==> config.mk <==
export PLATFORM = ihp-sg13g2
export DESIGN_NAME = conv_job_scheduler
export DESIGN_NICKNAME = d
export VERILOG_FILES = /design/src/rtl/conv_job_scheduler.sv
export SDC_FILE = /design/constraint.sdc
export NUM_CORES = 1
export LEC_CHECK = 0
export BUFFER_PORTS_ARGS = -buffer_cell sg13g2_buf_2
export CORE_UTILIZATION = 40
export DETAILED_ROUTE_END_ITERATION = 8
export GPL_ROUTABILITY_DRIVEN = 0
export GPL_TIMING_DRIVEN = 0
export PLACE_DENSITY = 0.61
export SLEW_MARGIN = 20
export SYNTH_ARGS = -nofsm -noshare
export SYNTH_HDL_FRONTEND = slang
export SYNTH_SLANG_ARGS = --single-unit
==> constraint.sdc <==
create_clock -name CLK -period 2.7 [get_ports CLK]
set_input_delay 0 -clock CLK [delete_from_list [all_inputs] [get_ports CLK]]
set_output_delay 0 -clock CLK [all_outputs]
set_load 0.03 [all_outputs]
==> src/rtl/conv_job_scheduler.sv <==
// rtl/conv_job_scheduler.sv - two-requester job front end for the 2D convolution engine
// Arbitrates, validates geometry, computes O by repeated subtraction, then loads/runs the engine.
module conv_job_scheduler #(
  parameter int Width   = 16,
  parameter int TIMEOUT = 8191
) (
  input  logic             CLK,
  input  logic             RST,
  input  logic             req0_valid,
  input  logic [23:0]      req0_cfg,
  output logic             req0_ready,
  input  logic             req1_valid,
  input  logic [23:0]      req1_cfg,
  output logic             req1_ready,
  output logic             fetch_sel,
  output logic [5:0]       fetch_addr,
  output logic             fetch_a_en,
  output logic             fetch_b_en,
  input  logic [Width-1:0] mem_a_rdata,
  input  logic [Width-1:0] mem_b_rdata,
  output logic             eng_rst,
  output logic [5:0]       eng_N1,
  output logic [5:0]       eng_M1,
  output logic [5:0]       eng_S1,
  output logic [5:0]       eng_P1,
  output logic [5:0]       eng_O1,
  output logic [Width-1:0] eng_a_in,
  output logic [Width-1:0] eng_b_in,
  input  logic [Width-1:0] eng_final_out,
  input  logic             eng_done,
  output logic             res_valid,
  output logic [Width-1:0] res_data,
  output logic             res_id,
  output logic             resp_valid,
  output logic             resp_id,
  output logic [1:0]       resp_err,
  output logic             busy
);

  typedef enum logic [2:0] {
    S_IDLE, S_CHECK, S_DIV, S_REJECT, S_ENG_RST, S_LOAD, S_RUN, S_RESP
  } state_t;

  localparam logic [12:0] TMO_LAST = 13'(TIMEOUT - 1);

  state_t      state, state_n;
  logic        prefer, grant_r;
  logic [5:0]  n_r, m_r, s_r, p_r, o_r, q_r;
  logic [7:0]  rem_r;
  logic [6:0]  k_r, beats_r;
  logic [12:0] tcnt_r;
  logic        seen_r;
  logic [1:0]  err_r;

  logic        any_req, gnt;
  logic [23:0] cfg_sel;
  logic [7:0]  np;
  logic [15:0] np_sq;
  logic [11:0] m_sq, n_sq, o_sq, o_next_sq;
  logic [5:0]  o_next;
  logic        cfg_bad, div_step, run_done, run_tmo;

  // Both requesting: serve the one not served last; otherwise serve whoever asks.
  assign any_req = (req0_valid | req1_valid) & ~RST;
  assign gnt     = (req0_valid & req1_valid) ? prefer : ~req0_valid;
  assign cfg_sel = gnt ? req1_cfg : req0_cfg;

  assign np        = {2'b00, n_r} + {1'b0, p_r, 1'b0};
  assign np_sq     = {8'd0, np} * {8'd0, np};
  assign m_sq      = {6'd0, m_r} * {6'd0, m_r};
  assign n_sq      = {6'd0, n_r} * {6'd0, n_r};
  assign o_sq      = {6'd0, o_r} * {6'd0, o_r};
  assign o_next    = q_r + 6'd1;
  assign o_next_sq = {6'd0, o_next} * {6'd0, o_next};
  assign cfg_bad   = (n_r == 6'd0) || (m_r == 6'd0) || (s_r == 6'd0) ||
                     ({2'b00, m_r} > np) || (np_sq > 16'd64) || (m_sq > 12'd64);
  assign div_step  = rem_r >= {2'b00, s_r};
  assign run_done  = eng_done && (({5'd0, beats_r} + 12'd1) == o_sq);
  assign run_tmo   = ~eng_done & ~seen_r & (tcnt_r == TMO_LAST);

  always_ff @(posedge CLK) begin
    if (RST) begin
      state   <= S_IDLE;
      prefer  <= 1'b0;
      grant_r <= 1'b0;
      n_r     <= '0;
      m_r     <= '0;
      s_r     <= '0;
      p_r     <= '0;
      o_r     <= '0;
      q_r     <= '0;
      rem_r   <= '0;
      k_r     <= '0;
      beats_r <= '0;
      tcnt_r  <= '0;
      seen_r  <= 1'b0;
      err_r   <= '0;
    end else begin
      state <= state_n;
      case (state)
        S_IDLE: begin
          if (any_req) begin
            grant_r <= gnt;
            prefer  <= ~gnt;
            {n_r, m_r, s_r, p_r} <= cfg_sel;
          end
        end
        S_CHECK: begin
          rem_r <= np - {2'b00, m_r};
          q_r   <= '0;
        end
        S_DIV: begin
          if (div_step) begin
            rem_r <= rem_r - {2'b00, s_r};
            q_r   <= q_r + 6'd1;
          end else begin
            o_r <= o_next;
          end
        end
        S_ENG_RST: begin
          k_r     <= '0;
          beats_r <= '0;
          tcnt_r  <= '0;
          seen_r  <= 1'b0;
        end
        S_LOAD: k_r <= k_r + 7'd1;
        S_RUN: begin
          // The watchdog only guards the wait for the first result beat.
          if (eng_done) begin
            beats_r <= beats_r + 7'd1;
            seen_r  <= 1'b1;
          end else if (!seen_r) begin
            tcnt_r <= tcnt_r + 13'd1;
          end
          err_r <= run_tmo ? 2'd2 : 2'd0;
        end
        default: begin
        end
      endcase
    end
  end

  always_comb begin
    state_n    = state;
    req0_ready = 1'b0;
    req1_ready = 1'b0;
    fetch_a_en = 1'b0;
    fetch_b_en = 1'b0;
    fetch_addr = '0;
    eng_rst    = 1'b1;
    res_valid  = 1'b0;
    res_data   = '0;
    resp_valid = 1'b0;
    resp_err   = 2'd0;
    case (state)
      S_IDLE: begin
        if (any_req) begin
          req0_ready = ~gnt;
          req1_ready = gnt;
          state_n    = S_CHECK;
        end
      end
      S_CHECK: state_n = cfg_bad ? S_REJECT : S_DIV;
      S_DIV: begin
        if (!div_step)
          state_n = ((rem_r != 8'd0) || (o_next_sq > 12'd64)) ? S_REJECT : S_ENG_RST;
      end
      S_REJECT: begin
        resp_valid = 1'b1;
        resp_err   = 2'd1;
        state_n    = S_IDLE;
      end
      S_ENG_RST: state_n = S_LOAD;
      S_LOAD: begin
        eng_rst = 1'b0;
        // One extra cycle after the last fetch lets the final read data reach the engine.
        if ({5'd0, k_r} < n_sq) begin
          fetch_a_en = 1'b1;
          fetch_b_en = {5'd0, k_r} < m_sq;
          fetch_addr = k_r[5:0];
        end else begin
          state_n = S_RUN;
        end
      end
      S_RUN: begin
        eng_rst   = 1'b0;
        res_valid = eng_done;
        res_data  = eng_done ? eng_final_out : '0;
        if (run_done || run_tmo) state_n = S_RESP;
      end
      S_RESP: begin
        resp_valid = 1'b1;
        resp_err   = err_r;
        state_n    = S_IDLE;
      end
      default: state_n = S_IDLE;
    endcase
  end

  assign busy      = (state != S_IDLE);
  assign fetch_sel = grant_r;
  assign res_id    = grant_r;
  assign resp_id   = grant_r;
  assign eng_N1    = n_r;
  assign eng_M1    = m_r;
  assign eng_S1    = s_r;
  assign eng_P1    = p_r;
  assign eng_O1    = o_r;
  assign eng_a_in  = mem_a_rdata;
  assign eng_b_in  = mem_b_rdata;

endmodule

## Word-level counts from Yosys, hierarchy flattened

Index checks and enable logic that the tools add are counted.

| operators by class | value |
|---|---|
| eq/ne operators | 17 |
| mux-type cells | 38 |
| order comparisons | 7 |
| divide/modulo/power cells | 0 |
| reductions and logical operators | 25 |
| bitwise operators | 11 |
| shift operators | 0 |
| add/subtract/negate cells | 8 |
| multipliers | 5 |

Operator list:

| kind | number |
|---|---|
| multiplier 6 x 6 -> 12 bit | 4 |
| 2-to-1 mux 16 bit | 2 |
| case mux 7 bit (2 select lines) | 2 |
| 2-to-1 mux 13 bit | 2 |
| case mux 13 bit (2 select lines) | 1 |
| greater-than comparator 12 x 7 -> 1 bit, second input constant | 2 |
| < comparator 7 x 12 -> 1 bit | 2 |
| 2-to-1 mux 24 bit | 1 |
| case mux 3 bit (7 select lines) | 1 |
| zero test 6 bit | 3 |
| 2-to-1 mux 6 bit | 3 |
| greater-than comparator 16 x 7 -> 1 bit, second input constant | 1 |
| multiplier 8 x 8 -> 16 bit | 1 |
| inequality test 2 bit, second input constant | 8 |
| case mux 8 bit (2 select lines) | 1 |
| subtractor 8 x 6 -> 8 bit | 2 |
| 2-to-1 mux 3 bit | 5 |
| adder 7 x 1 -> 7 bit, second input constant | 2 |
| 2-to-1 mux 1 bit | 14 |
| adder 13 x 1 -> 13 bit, second input constant | 1 |
| == test 13 bit, second input constant | 1 |
| == test 3 bit, second input constant | 4 |
| == test 8 x 12 -> 1 bit | 1 |
| case mux 6 bit (2 select lines) | 1 |
| 25 further kinds | 46 |

| storage, ports and cells | value |
|---|---|
| bits in read-only memories | 0 |
| logic and storage cells | 126 |
| bits of input ports | 101 |
| memory bits (writable) | 0 |
| output and inout port bits | 97 |
| register bits after elaboration | 79 |
| memories | 0 |
| latch bits | 0 |

## Depth between registers and ports, before layout

Gate-level depths: netlist of the first run.

| logic depth | value |
|---|---|
| word-level depth | 8 |
| depth in mapped cells | 17 |
| mapped depth without buffers | 12 |

## Least setup slack after synthesis of the first run

No wires, ideal clock.

| timing | value |
|---|---|
| kind | register to register |
| start point | register p_r[0], in the netlist eng_P1[0] |
| end point | register state[0] |
| clock period less this slack | 2.359 ns |
| stages on the path, launching flop included | 18 |
| library setup time | 0.128 ns |
| data arrival time | 2.230 ns |
| setup slack | 0.341 ns |
| cell sequence | dfrbpq_1 buf_8 a22oi_1 buf_4 o21ai_1 and3_1 buf_2 buf_4 o21ai_1 nor3_1 or3_1 buf_1 mux2_1 or4_1 a21o_1 a221oi_1 or3_1 a21oi_2 |

| on the way | value |
|---|---|
| longest elaborated chain between the ends | 7 |
| elaborated cells on any way between the ends | 9 |
| classes of those cells | 1 x add/sub; 1 x mul; 2 x order compare; 2 x mux; 3 x reduce/logical |

Ends and longest elaborated chain:

| item | RTL line | source |
|---|---|---|
| start, declared | 48 | `logic [5:0] n_r, m_r, s_r, p_r, o_r, q_r;` |
| start signal, assigned | 105 | `{n_r, m_r, s_r, p_r} <= cfg_sel;` |
| adder 6 x 7 -> 8 bit * | 68 | `assign np = {2'b00, n_r} + {1'b0, p_r, 1'b0};` |
| multiplier 8 x 8 -> 16 bit / greater-than comparator 6 x 8 -> 1 bit (equally long branches) | 69, 76 |  |
| greater-than comparator 16 x 7 -> 1 bit / logical OR 1 bit (equally long branches) | 76, 75 |  |
| logical OR 1 bit * (2 in a row) | 76 | `({2'b00, m_r} > np) \|\| (np_sq > 16'd64) \|\| (m_sq > 12'd64);` |
| 2-to-1 mux 1 bit * | 163 | `S_CHECK: state_n = cfg_bad ? S_REJECT : S_DIV;` |
| case mux 3 bit (7 select lines) * | 155 | `case (state)` |
| end signal, assigned | 99 | `state <= state_n;` |
| end, declared | 46 | `state_t state, state_n;` |

Mark *: on every way between the ends. The rest lies on a longest branch, timed or not.
A chain may end at the register's enable or synchronous reset.

## Worst setup path in the final report of the first run

| timing | value |
|---|---|
| start point | register n_r[3], in the netlist eng_N1[3] |
| end point | register state[0] |

| on the way | value |
|---|---|
| longest elaborated chain between the ends | 8 |
| elaborated cells on any way between the ends | 16 |
| classes of those cells | 1 x add/sub; 2 x mul; 3 x order compare; 1 x eq/ne; 2 x mux; 7 x reduce/logical |

Ends and longest elaborated chain:

| item | RTL line |
|---|---|
| start, declared | 48 |
| start signal, assigned | 105 |
| branches (longest 8 deep; another with multiplier 8 x 8 -> 16 bit) | n/a |

Several ways; the timed one is not identified.

==> impl_metrics.py, run 1 <==
metrics = {
    "clock_tree": {
        "clk_path_buf_depth": 2,
        "htree_levels": 4,
        "cts_buffers": 17,
        "clock_sinks": 78,
        "cts_tree": "done",
        "root_buffer": "buf_8",
        "insertion_delay_ns": 0.30,
        "path_clk_slew_ns": 0.03,
    },
    "run_status": {
        "outcome": "finished with violations",
        "violations": "max-fanout violations",
    },
    "grt": {
        "grt_max_degree": 17,
        "antenna_found_initial": 0,
        "grtUsageTotal": 0.103,
        "first_global_vias": 9045,
        "grt_pass1_wl_um": 59500,
        "overflow": 0,
    },
    "floorplanning": {
        "tap_cells": 0,
        "ios": 198,
        "fp.dieH_um": 222,
        "chipWidth_um": 222,
        "start_util": 0.405,
        "rows": 49,
        "dieArea_um2": 49400,
        "core_um2": 34600,
    },
    "setup_path": {
        "critPathMostFrequentCell": "buf_2",
        "max_stage_delay_ns": 0.23,
        "required_ns": 2.88,
        "critical-path-top-delay-family": "compound AO/OA/AOI/OAI gates",
        "r2r_slack_ns": 0.07,
        "cp_cell_sequence": "buf_4, buf_2, a22oi_1, o21ai_1, buf_1, nand3_1, buf_4, buf_2, nand2_2, a221oi_1, nand4_1, a221oi_1, buf_2, xnor2_1, xnor2_1, and4_1, or3_1, a21oi_2",
        "timing.rr.start": "eng_N1[3]",
        "critPathBufInv": 6,
        "r2r_end": "state[0]",
        "crit_fanout": 8,
        "r2r_cells": 18,
        "cp-end-kind": "flip-flop",
        "cp.arrival_ns": 2.81,
        "crit_slowest_cell": "a221oi_1",
        "worst_setup_path_start_kind": "flip-flop",
        "critical_path_class": "reg -> reg",
    },
    "finish": {
        "fill_cells": 2131,
        "drive_gt1_frac": 0.162,
        "finalNetCount": 1617,
        "final_common_cell": "buf_2",
        "syn2layout_area_growth_pct": 28.8,
        "diodes": 0,
        "layout_common_cells": "buf_2, buf_1, nor2_1",
    },
    "yosys": {
        "muxShareOfSynthArea": 0.0469,
        "syn_avg_cell_area_um2": 12.3,
        "yosysSeqAreaShare": 0.273,
        "synthSimpleGateAreaFrac": 0.326,
        "synth_comb_area_leader": "simple AND/OR/NAND/NOR gates",
        "ys_types": 38,
        "synth_seq_cells": 78,
        "syn_area_um2": 14000,
        "synth_cells": 1141,
        "yosysWarnings": 1,
        "ys.flop_type": "dfrbpq_1",
        "synth_xor_area_frac": 0.0787,
        "synth-compound-area-share": 0.181,
    },
    "timing": {
        "timing.final.hold_violations": 0,
        "drv_fanout": 1,
        "post-route-period-util": 0.976,
        "finalMaxSlewViolations": 0,
        "max_freq_mhz": 380,
        "setup_viol": 0,
        "setup_slack_ns": 0.0651,
        "rsz0062_at_grt": "true",
        "slew_headroom": 0.884,
        "skew_ns": 0.00995,
        "final.min_clock_period_ns": 2.63,
        "timing.setup.tns_ns": 0,
        "tightestPinTransition_ns": 0.292,
    },
    "placement": {
        "portBuffers": 164,
        "dp_hpwl_um": 31500,
        "pre_cts_ws_ns": -0.150,
    },
    "pwr": {
        "power_mw": 6.50,
        "leakage_nw": 1110,
        "power_density_nw_per_um2": 360,
        "peakVddDrop_mv": 19.2,
    },
    "routing": {
        "post_drt_via_cell_ratio": 5.94,
        "ant_nets": 0,
        "metal3WireLength_um": 18200,
        "dr.pass1.iters": 5,
        "routed_wl_um": 38700,
        "num_vias": 9011,
        "wl_per_cell_um": 25.5,
        "metal2_length_um": 19200,
        "remaining_drc_errors": 0,
        "route.metal4.wl_um": 1220,
        "drt-initial-drc-count": 559,
    },
    "worst_hold_path": {
        "hold_start": "req0_cfg[11]",
        "hold_class": "in -> reg",
        "min_to": "eng_S1[5]",
        "min_path_cells": 4,
    },
    "job": {
        "timing.max_cap.violations": 0,
    },
}
[routing by layer]
metal,GRT usage,share of wire,up-vias
Metal4,0.000889,0.032,2
Metal5,0,0.00013,-
Metal2,0.245,0.50,4109
Metal1,-,-,4624
Metal3,0.173,0.47,276
[synthesized netlist by cell type (20+ instances only)]
master / n / share of area
a221oi_1: 30 / 0.031
nand2b_1: 24 / 0.016
nor2b_1: 20 / 0.013
nor3_1: 54 / 0.035
nand4_1: 20 / 0.016
nand2_1: 76 / 0.039
buf_1: 111 / 0.057
nor2_1: 175 / 0.091
inv_1: 35 / 0.014
nand3_1: 39 / 0.025
o21ai_1: 98 / 0.063
dfrbpq_1: 78 / 0.27
xnor2_1: 53 / 0.055
a22oi_1: 24 / 0.019
xor2_1: 23 / 0.024
a21oi_1: 81 / 0.052
and2_1: 49 / 0.032
mux2_1: 33 / 0.043
[metrics by stage]
stage / cell area (um^2) / util / cells / hold WS [ns]
2_1_floorplan: 14600 / - / 1218 / 0.114
3_3_place_gp: 16100 / 0.465 / 1382 / 0.154
3_5_place_dp: 16600 / 0.479 / 1449 / 0.154
4_1_cts: 18000 / 0.519 / 1510 / 0.00377
5_1_grt: 18100 / 0.522 / 1516 / 0.00858
6_report: 18100 / 0.522 / 1516 / 0.00736
[where the power goes]
part | switching [mW] | total (mW) | internal (mW)
Combinational | 2.02 | 3.26 | 1.23
Sequential | 0.113 | 1.95 | 1.84
Clock | 0.397 | 1.29 | 0.889
[area by class of cell]
| type | count | area, um^2 | share of cell area |
|---|---|---|---|
| buffer | 138 | 1120 | 0.0621 |
| clock buffer | 17 | 749 | 0.0415 |
| clock inverter | 2 | 10.9 | 0.000603 |
| inverter | 35 | 191 | 0.0105 |
| multi-input combinational | 889 | 8930 | 0.494 |
| sequential | 78 | 3820 | 0.212 |
| tie | 78 | 566 | 0.0313 |
| timing repair buffer | 279 | 2670 | 0.148 |
[cell families after synthesis]
logic type / Yosys count
AND/OR/NAND/NOR: 528
AO/OA/AOI/OAI: 250
buffers and inverters: 173
flip-flops: 78
XOR/XNOR: 76
multiplexers: 35
other: 1
[worst register-to-register path, stage by stage, from the launching register on]
cell,delay (ns)
dfrbpq_1,0.18
buf_4,0.08
buf_2,0.11
a22oi_1,0.10
o21ai_1,0.15
buf_1,0.11
nand3_1,0.06
buf_4,0.11
buf_2,0.15
nand2_2,0.17
a221oi_1,0.24
nand4_1,0.16
a221oi_1,0.17
buf_2,0.13
xnor2_1,0.13
xnor2_1,0.12
and4_1,0.17
or3_1,0.11
a21oi_2,0.06
[registers in the layout, summed over array words and instances (netlist names)]
name	flops
fetch_sel	1
q_r	6
eng_N1	6
eng_S1	6
eng_O1	6
tcnt_r	13
err_r	1
k_r	7
beats_r	7
rem_r	8
eng_P1	6
prefer	1
eng_M1	6
state	3
seen_r	1
[what timing repair did]
action / 4_1_cts / 5_1_grt
hold endpoints to repair: 19 / 0
hold buffers: 36 / 0
pin swaps: 4 / 5
setup buffers: 6 / 6
endpoints found under the setup margin: 1 / 9
gates resized for setup: 3 / 15
[how the worst max path moves through the flow]
stage	to	startpoint	cells after the start	slack [ns]
finish	state[0]	eng_N1[3]	18	0.07
floorplan	state[0]	eng_P1[0]	17	0.34
detailed placement	state[0]	eng_N1[3]	17	-0.15
global placement	state[0]	eng_N1[1]	13	0.15
global route	state[0]	eng_N1[3]	18	-0.03
CTS	state[0]	eng_N1[3]	18	0.01
(Power assumes the default switching activity.)
==> run 2: changes to the inputs <==
--- a/config.mk
+++ b/config.mk
@@ -6,11 +6,13 @@
 export NUM_CORES = 1
 export LEC_CHECK = 0
 export BUFFER_PORTS_ARGS = -buffer_cell sg13g2_buf_2
-export CORE_UTILIZATION = 40
+export CELL_PAD_IN_SITES_DETAIL_PLACEMENT = 2
+export CELL_PAD_IN_SITES_GLOBAL_PLACEMENT = 2
+export CORE_UTILIZATION = 34
 export DETAILED_ROUTE_END_ITERATION = 8
 export GPL_ROUTABILITY_DRIVEN = 0
 export GPL_TIMING_DRIVEN = 0
-export PLACE_DENSITY = 0.61
+export PLACE_DENSITY = 0.83
 export SLEW_MARGIN = 20
 export SYNTH_ARGS = -nofsm -noshare
 export SYNTH_HDL_FRONTEND = slang
==> run 2 against run 1 <==
Net effect: sequential power about the same; first-iteration DRC count grew 2.3%; total power rose by 6.1%; flip-flop and latch count did not move; final area is 1.8% higher; highest routed layer is now Metal4; via count is 5.1% higher; die area up 15%; the flow still finishes with violations (max-fanout violations).
==> impl_metrics.py, run 2 (synthesis results as in run 1) <==
metrics = {
    "grt": {
        "first_global_vias": 9872,
        "grt_max_degree": 17,
        "grt_pass1_wl_um": 72900,
        "overflow": 0,
        "grtUsageTotal": 0.111,
        "antenna_found_initial": 0,
    },
    "timing": {
        "setup_slack_ns": 0.0920,
        "final.min_clock_period_ns": 2.61,
        "whs_ns": 0.0196,
        "setup_viol": 0,
        "timing.final.hold_violations": 0,
        "post-route-period-util": 0.966,
        "tightestPinTransition_ns": 0.424,
        "drv_fanout": 1,
        "rsz0062_at_grt": "true",
        "finalMaxSlewViolations": 0,
        "skew_ns": 0.00494,
        "slew_headroom": 0.831,
        "max_freq_mhz": 383,
    },
    "setup_path": {
        "worst_setup_path_start_kind": "flip-flop",
        "r2r_slack_ns": 0.09,
        "cp-end-kind": "flip-flop",
        "cp.arrival_ns": 2.79,
        "required_ns": 2.88,
        "timing.rr.start": "eng_P1[0]",
        "r2r_cells": 17,
        "r2r_end": "state[0]",
        "critical_path_class": "reg -> reg",
        "crit_fanout": 8,
    },
    "floorplanning": {
        "ios": 198,
        "core_um2": 40600,
        "chipWidth_um": 238,
        "tap_cells": 0,
        "start_util": 0.345,
        "fp.dieH_um": 238,
        "rows": 53,
        "dieArea_um2": 56700,
    },
    "pwr": {
        "combPwrFrac": 0.525,
        "seqPwrFrac": 0.286,
        "p_switching_mw": 2.82,
        "clkPwrFrac": 0.189,
        "power_density_nw_per_um2": 375,
        "peakVddDrop_mv": 8.32,
        "netSwitchingFraction": 0.410,
        "leakage_nw": 1450,
        "internal_power_mw": 4.07,
    },
    "run_status": {
        "outcome": "finished with violations",
        "violations": "max-fanout violations",
    },
    "finish": {
        "layout_common_cells": "buf_1, buf_2, nor2_1",
        "drive_gt1_frac": 0.175,
        "largestRegisters": "tcnt_r (13), rem_r (8)",
        "largest_reg_flops": 13,
        "finalNetCount": 1646,
        "syn2layout_area_growth_pct": 31.2,
        "final_common_cell": "buf_1",
        "diodes": 0,
        "top_register": "tcnt_r",
        "instances_no_fill": 1545,
    },
    "routing": {
        "dr.pass1.iters": 5,
        "wl_per_cell_um": 32.6,
        "remaining_drc_errors": 0,
        "routed_wl_um": 50400,
        "drt-initial-drc-count": 572,
        "post_drt_via_cell_ratio": 6.13,
        "ant_nets": 0,
        "num_vias": 9470,
    },
    "worst_hold_path": {
        "hold_start": "req0_cfg[9]",
        "hold_class": "in -> reg",
        "min_path_cells": 4,
        "min_to": "eng_S1[3]",
    },
    "clock_tree": {
        "path_clk_slew_ns": 0.03,
        "cts_tree": "done",
        "cts_buffers": 17,
        "clk_path_buf_depth": 2,
        "clock_sinks": 78,
        "htree_levels": 4,
        "insertion_delay_ns": 0.30,
        "root_buffer": "buf_8",
    },
    "placement": {
        "dp_hpwl_um": 38300,
        "dp_cells": 1449,
        "pre_cts_ws_ns": -0.349,
        "portBuffers": 164,
    },
    "job": {
        "timing.max_cap.violations": 0,
    },
}
run 2: stage by stage:
| stage | setup TNS [ns] | total power [mW] | util | instance area (um^2) |
|---|---|---|---|---|
| finish | 0 | 6.89 | 0.453 | 18400 |
| CTS | -0.00854 | 6.63 | 0.440 | 17900 |
| floorplan | 0 | 4.14 | - | 14600 |
| global route | -0.118 | 7.30 | 0.453 | 18400 |
| detailed placement | -0.349 | 5.23 | 0.408 | 16600 |
| global placement | 0 | 4.99 | 0.396 | 16100 |
run 2: power groups by stage:
stage | registers (mW) | logic [mW] | clock network, mW
CTS | 1.96 | 3.35 | 1.33
floorplan | 2.04 | 2.10 | 0
detailed placement | 1.97 | 3.26 | 0
global route | 1.99 | 3.94 | 1.38
finish | 1.97 | 3.62 | 1.30
global placement | 1.96 | 3.02 | 0
run 2: worst max-delay path, stage by stage (launching register included):
cell      delay, ns
dfrbpq_2       0.19
buf_8          0.08
a22oi_1        0.07
buf_4          0.11
o21ai_1        0.16
buf_2          0.13
mux2_1         0.16
buf_2          0.13
nor2_2         0.13
buf_2          0.12
buf_4          0.12
nand4_1        0.15
xnor2_1        0.16
xnor2_1        0.16
mux2_2         0.22
a221oi_1       0.16
or3_1          0.16
a21oi_2        0.07
run 2: area by class of cell:
type	count	area, um^2
Timing Repair Buffer	310	2980
Multi-Input combinational cell	889	8960
Tie cell	78	566
Buffer	136	1110
Clock buffer	17	749
Clock inverter	2	10.9
Sequential cell	78	3830
Fill cell	2813	22200
Inverter	35	194
run 2: worst max-delay path by stage:
stage                   start        to  cells past startpoint
floorplan           eng_P1[0]  state[0]                     17
global placement    eng_N1[1]  state[0]                     13
detailed placement  eng_N1[3]  state[0]                     17
CTS                 eng_N1[4]  state[0]                     15
global route        eng_N1[2]  state[0]                     17
finish              eng_P1[0]  state[0]                     17
run 2: routing by layer:
metal / routed length (um) / global-route usage
Metal5: 0 / 0
Metal4: 1660 / 0.000990
Metal3: 21200 / 0.170
Metal2: 27500 / 0.284
run 2: timing repair:
| action | 4_1_cts | 5_1_grt |
|---|---|---|
| pin swaps | 6 | 34 |
| endpoints found under the setup margin | 2 | 7 |
| hold buffers | 26 | 2 |
| resized for setup | 12 | 46 |
| cloned | 0 | 0 |
| endpoints found under the hold margin | 15 | 1 |
| setup buffers | 13 | 39 |
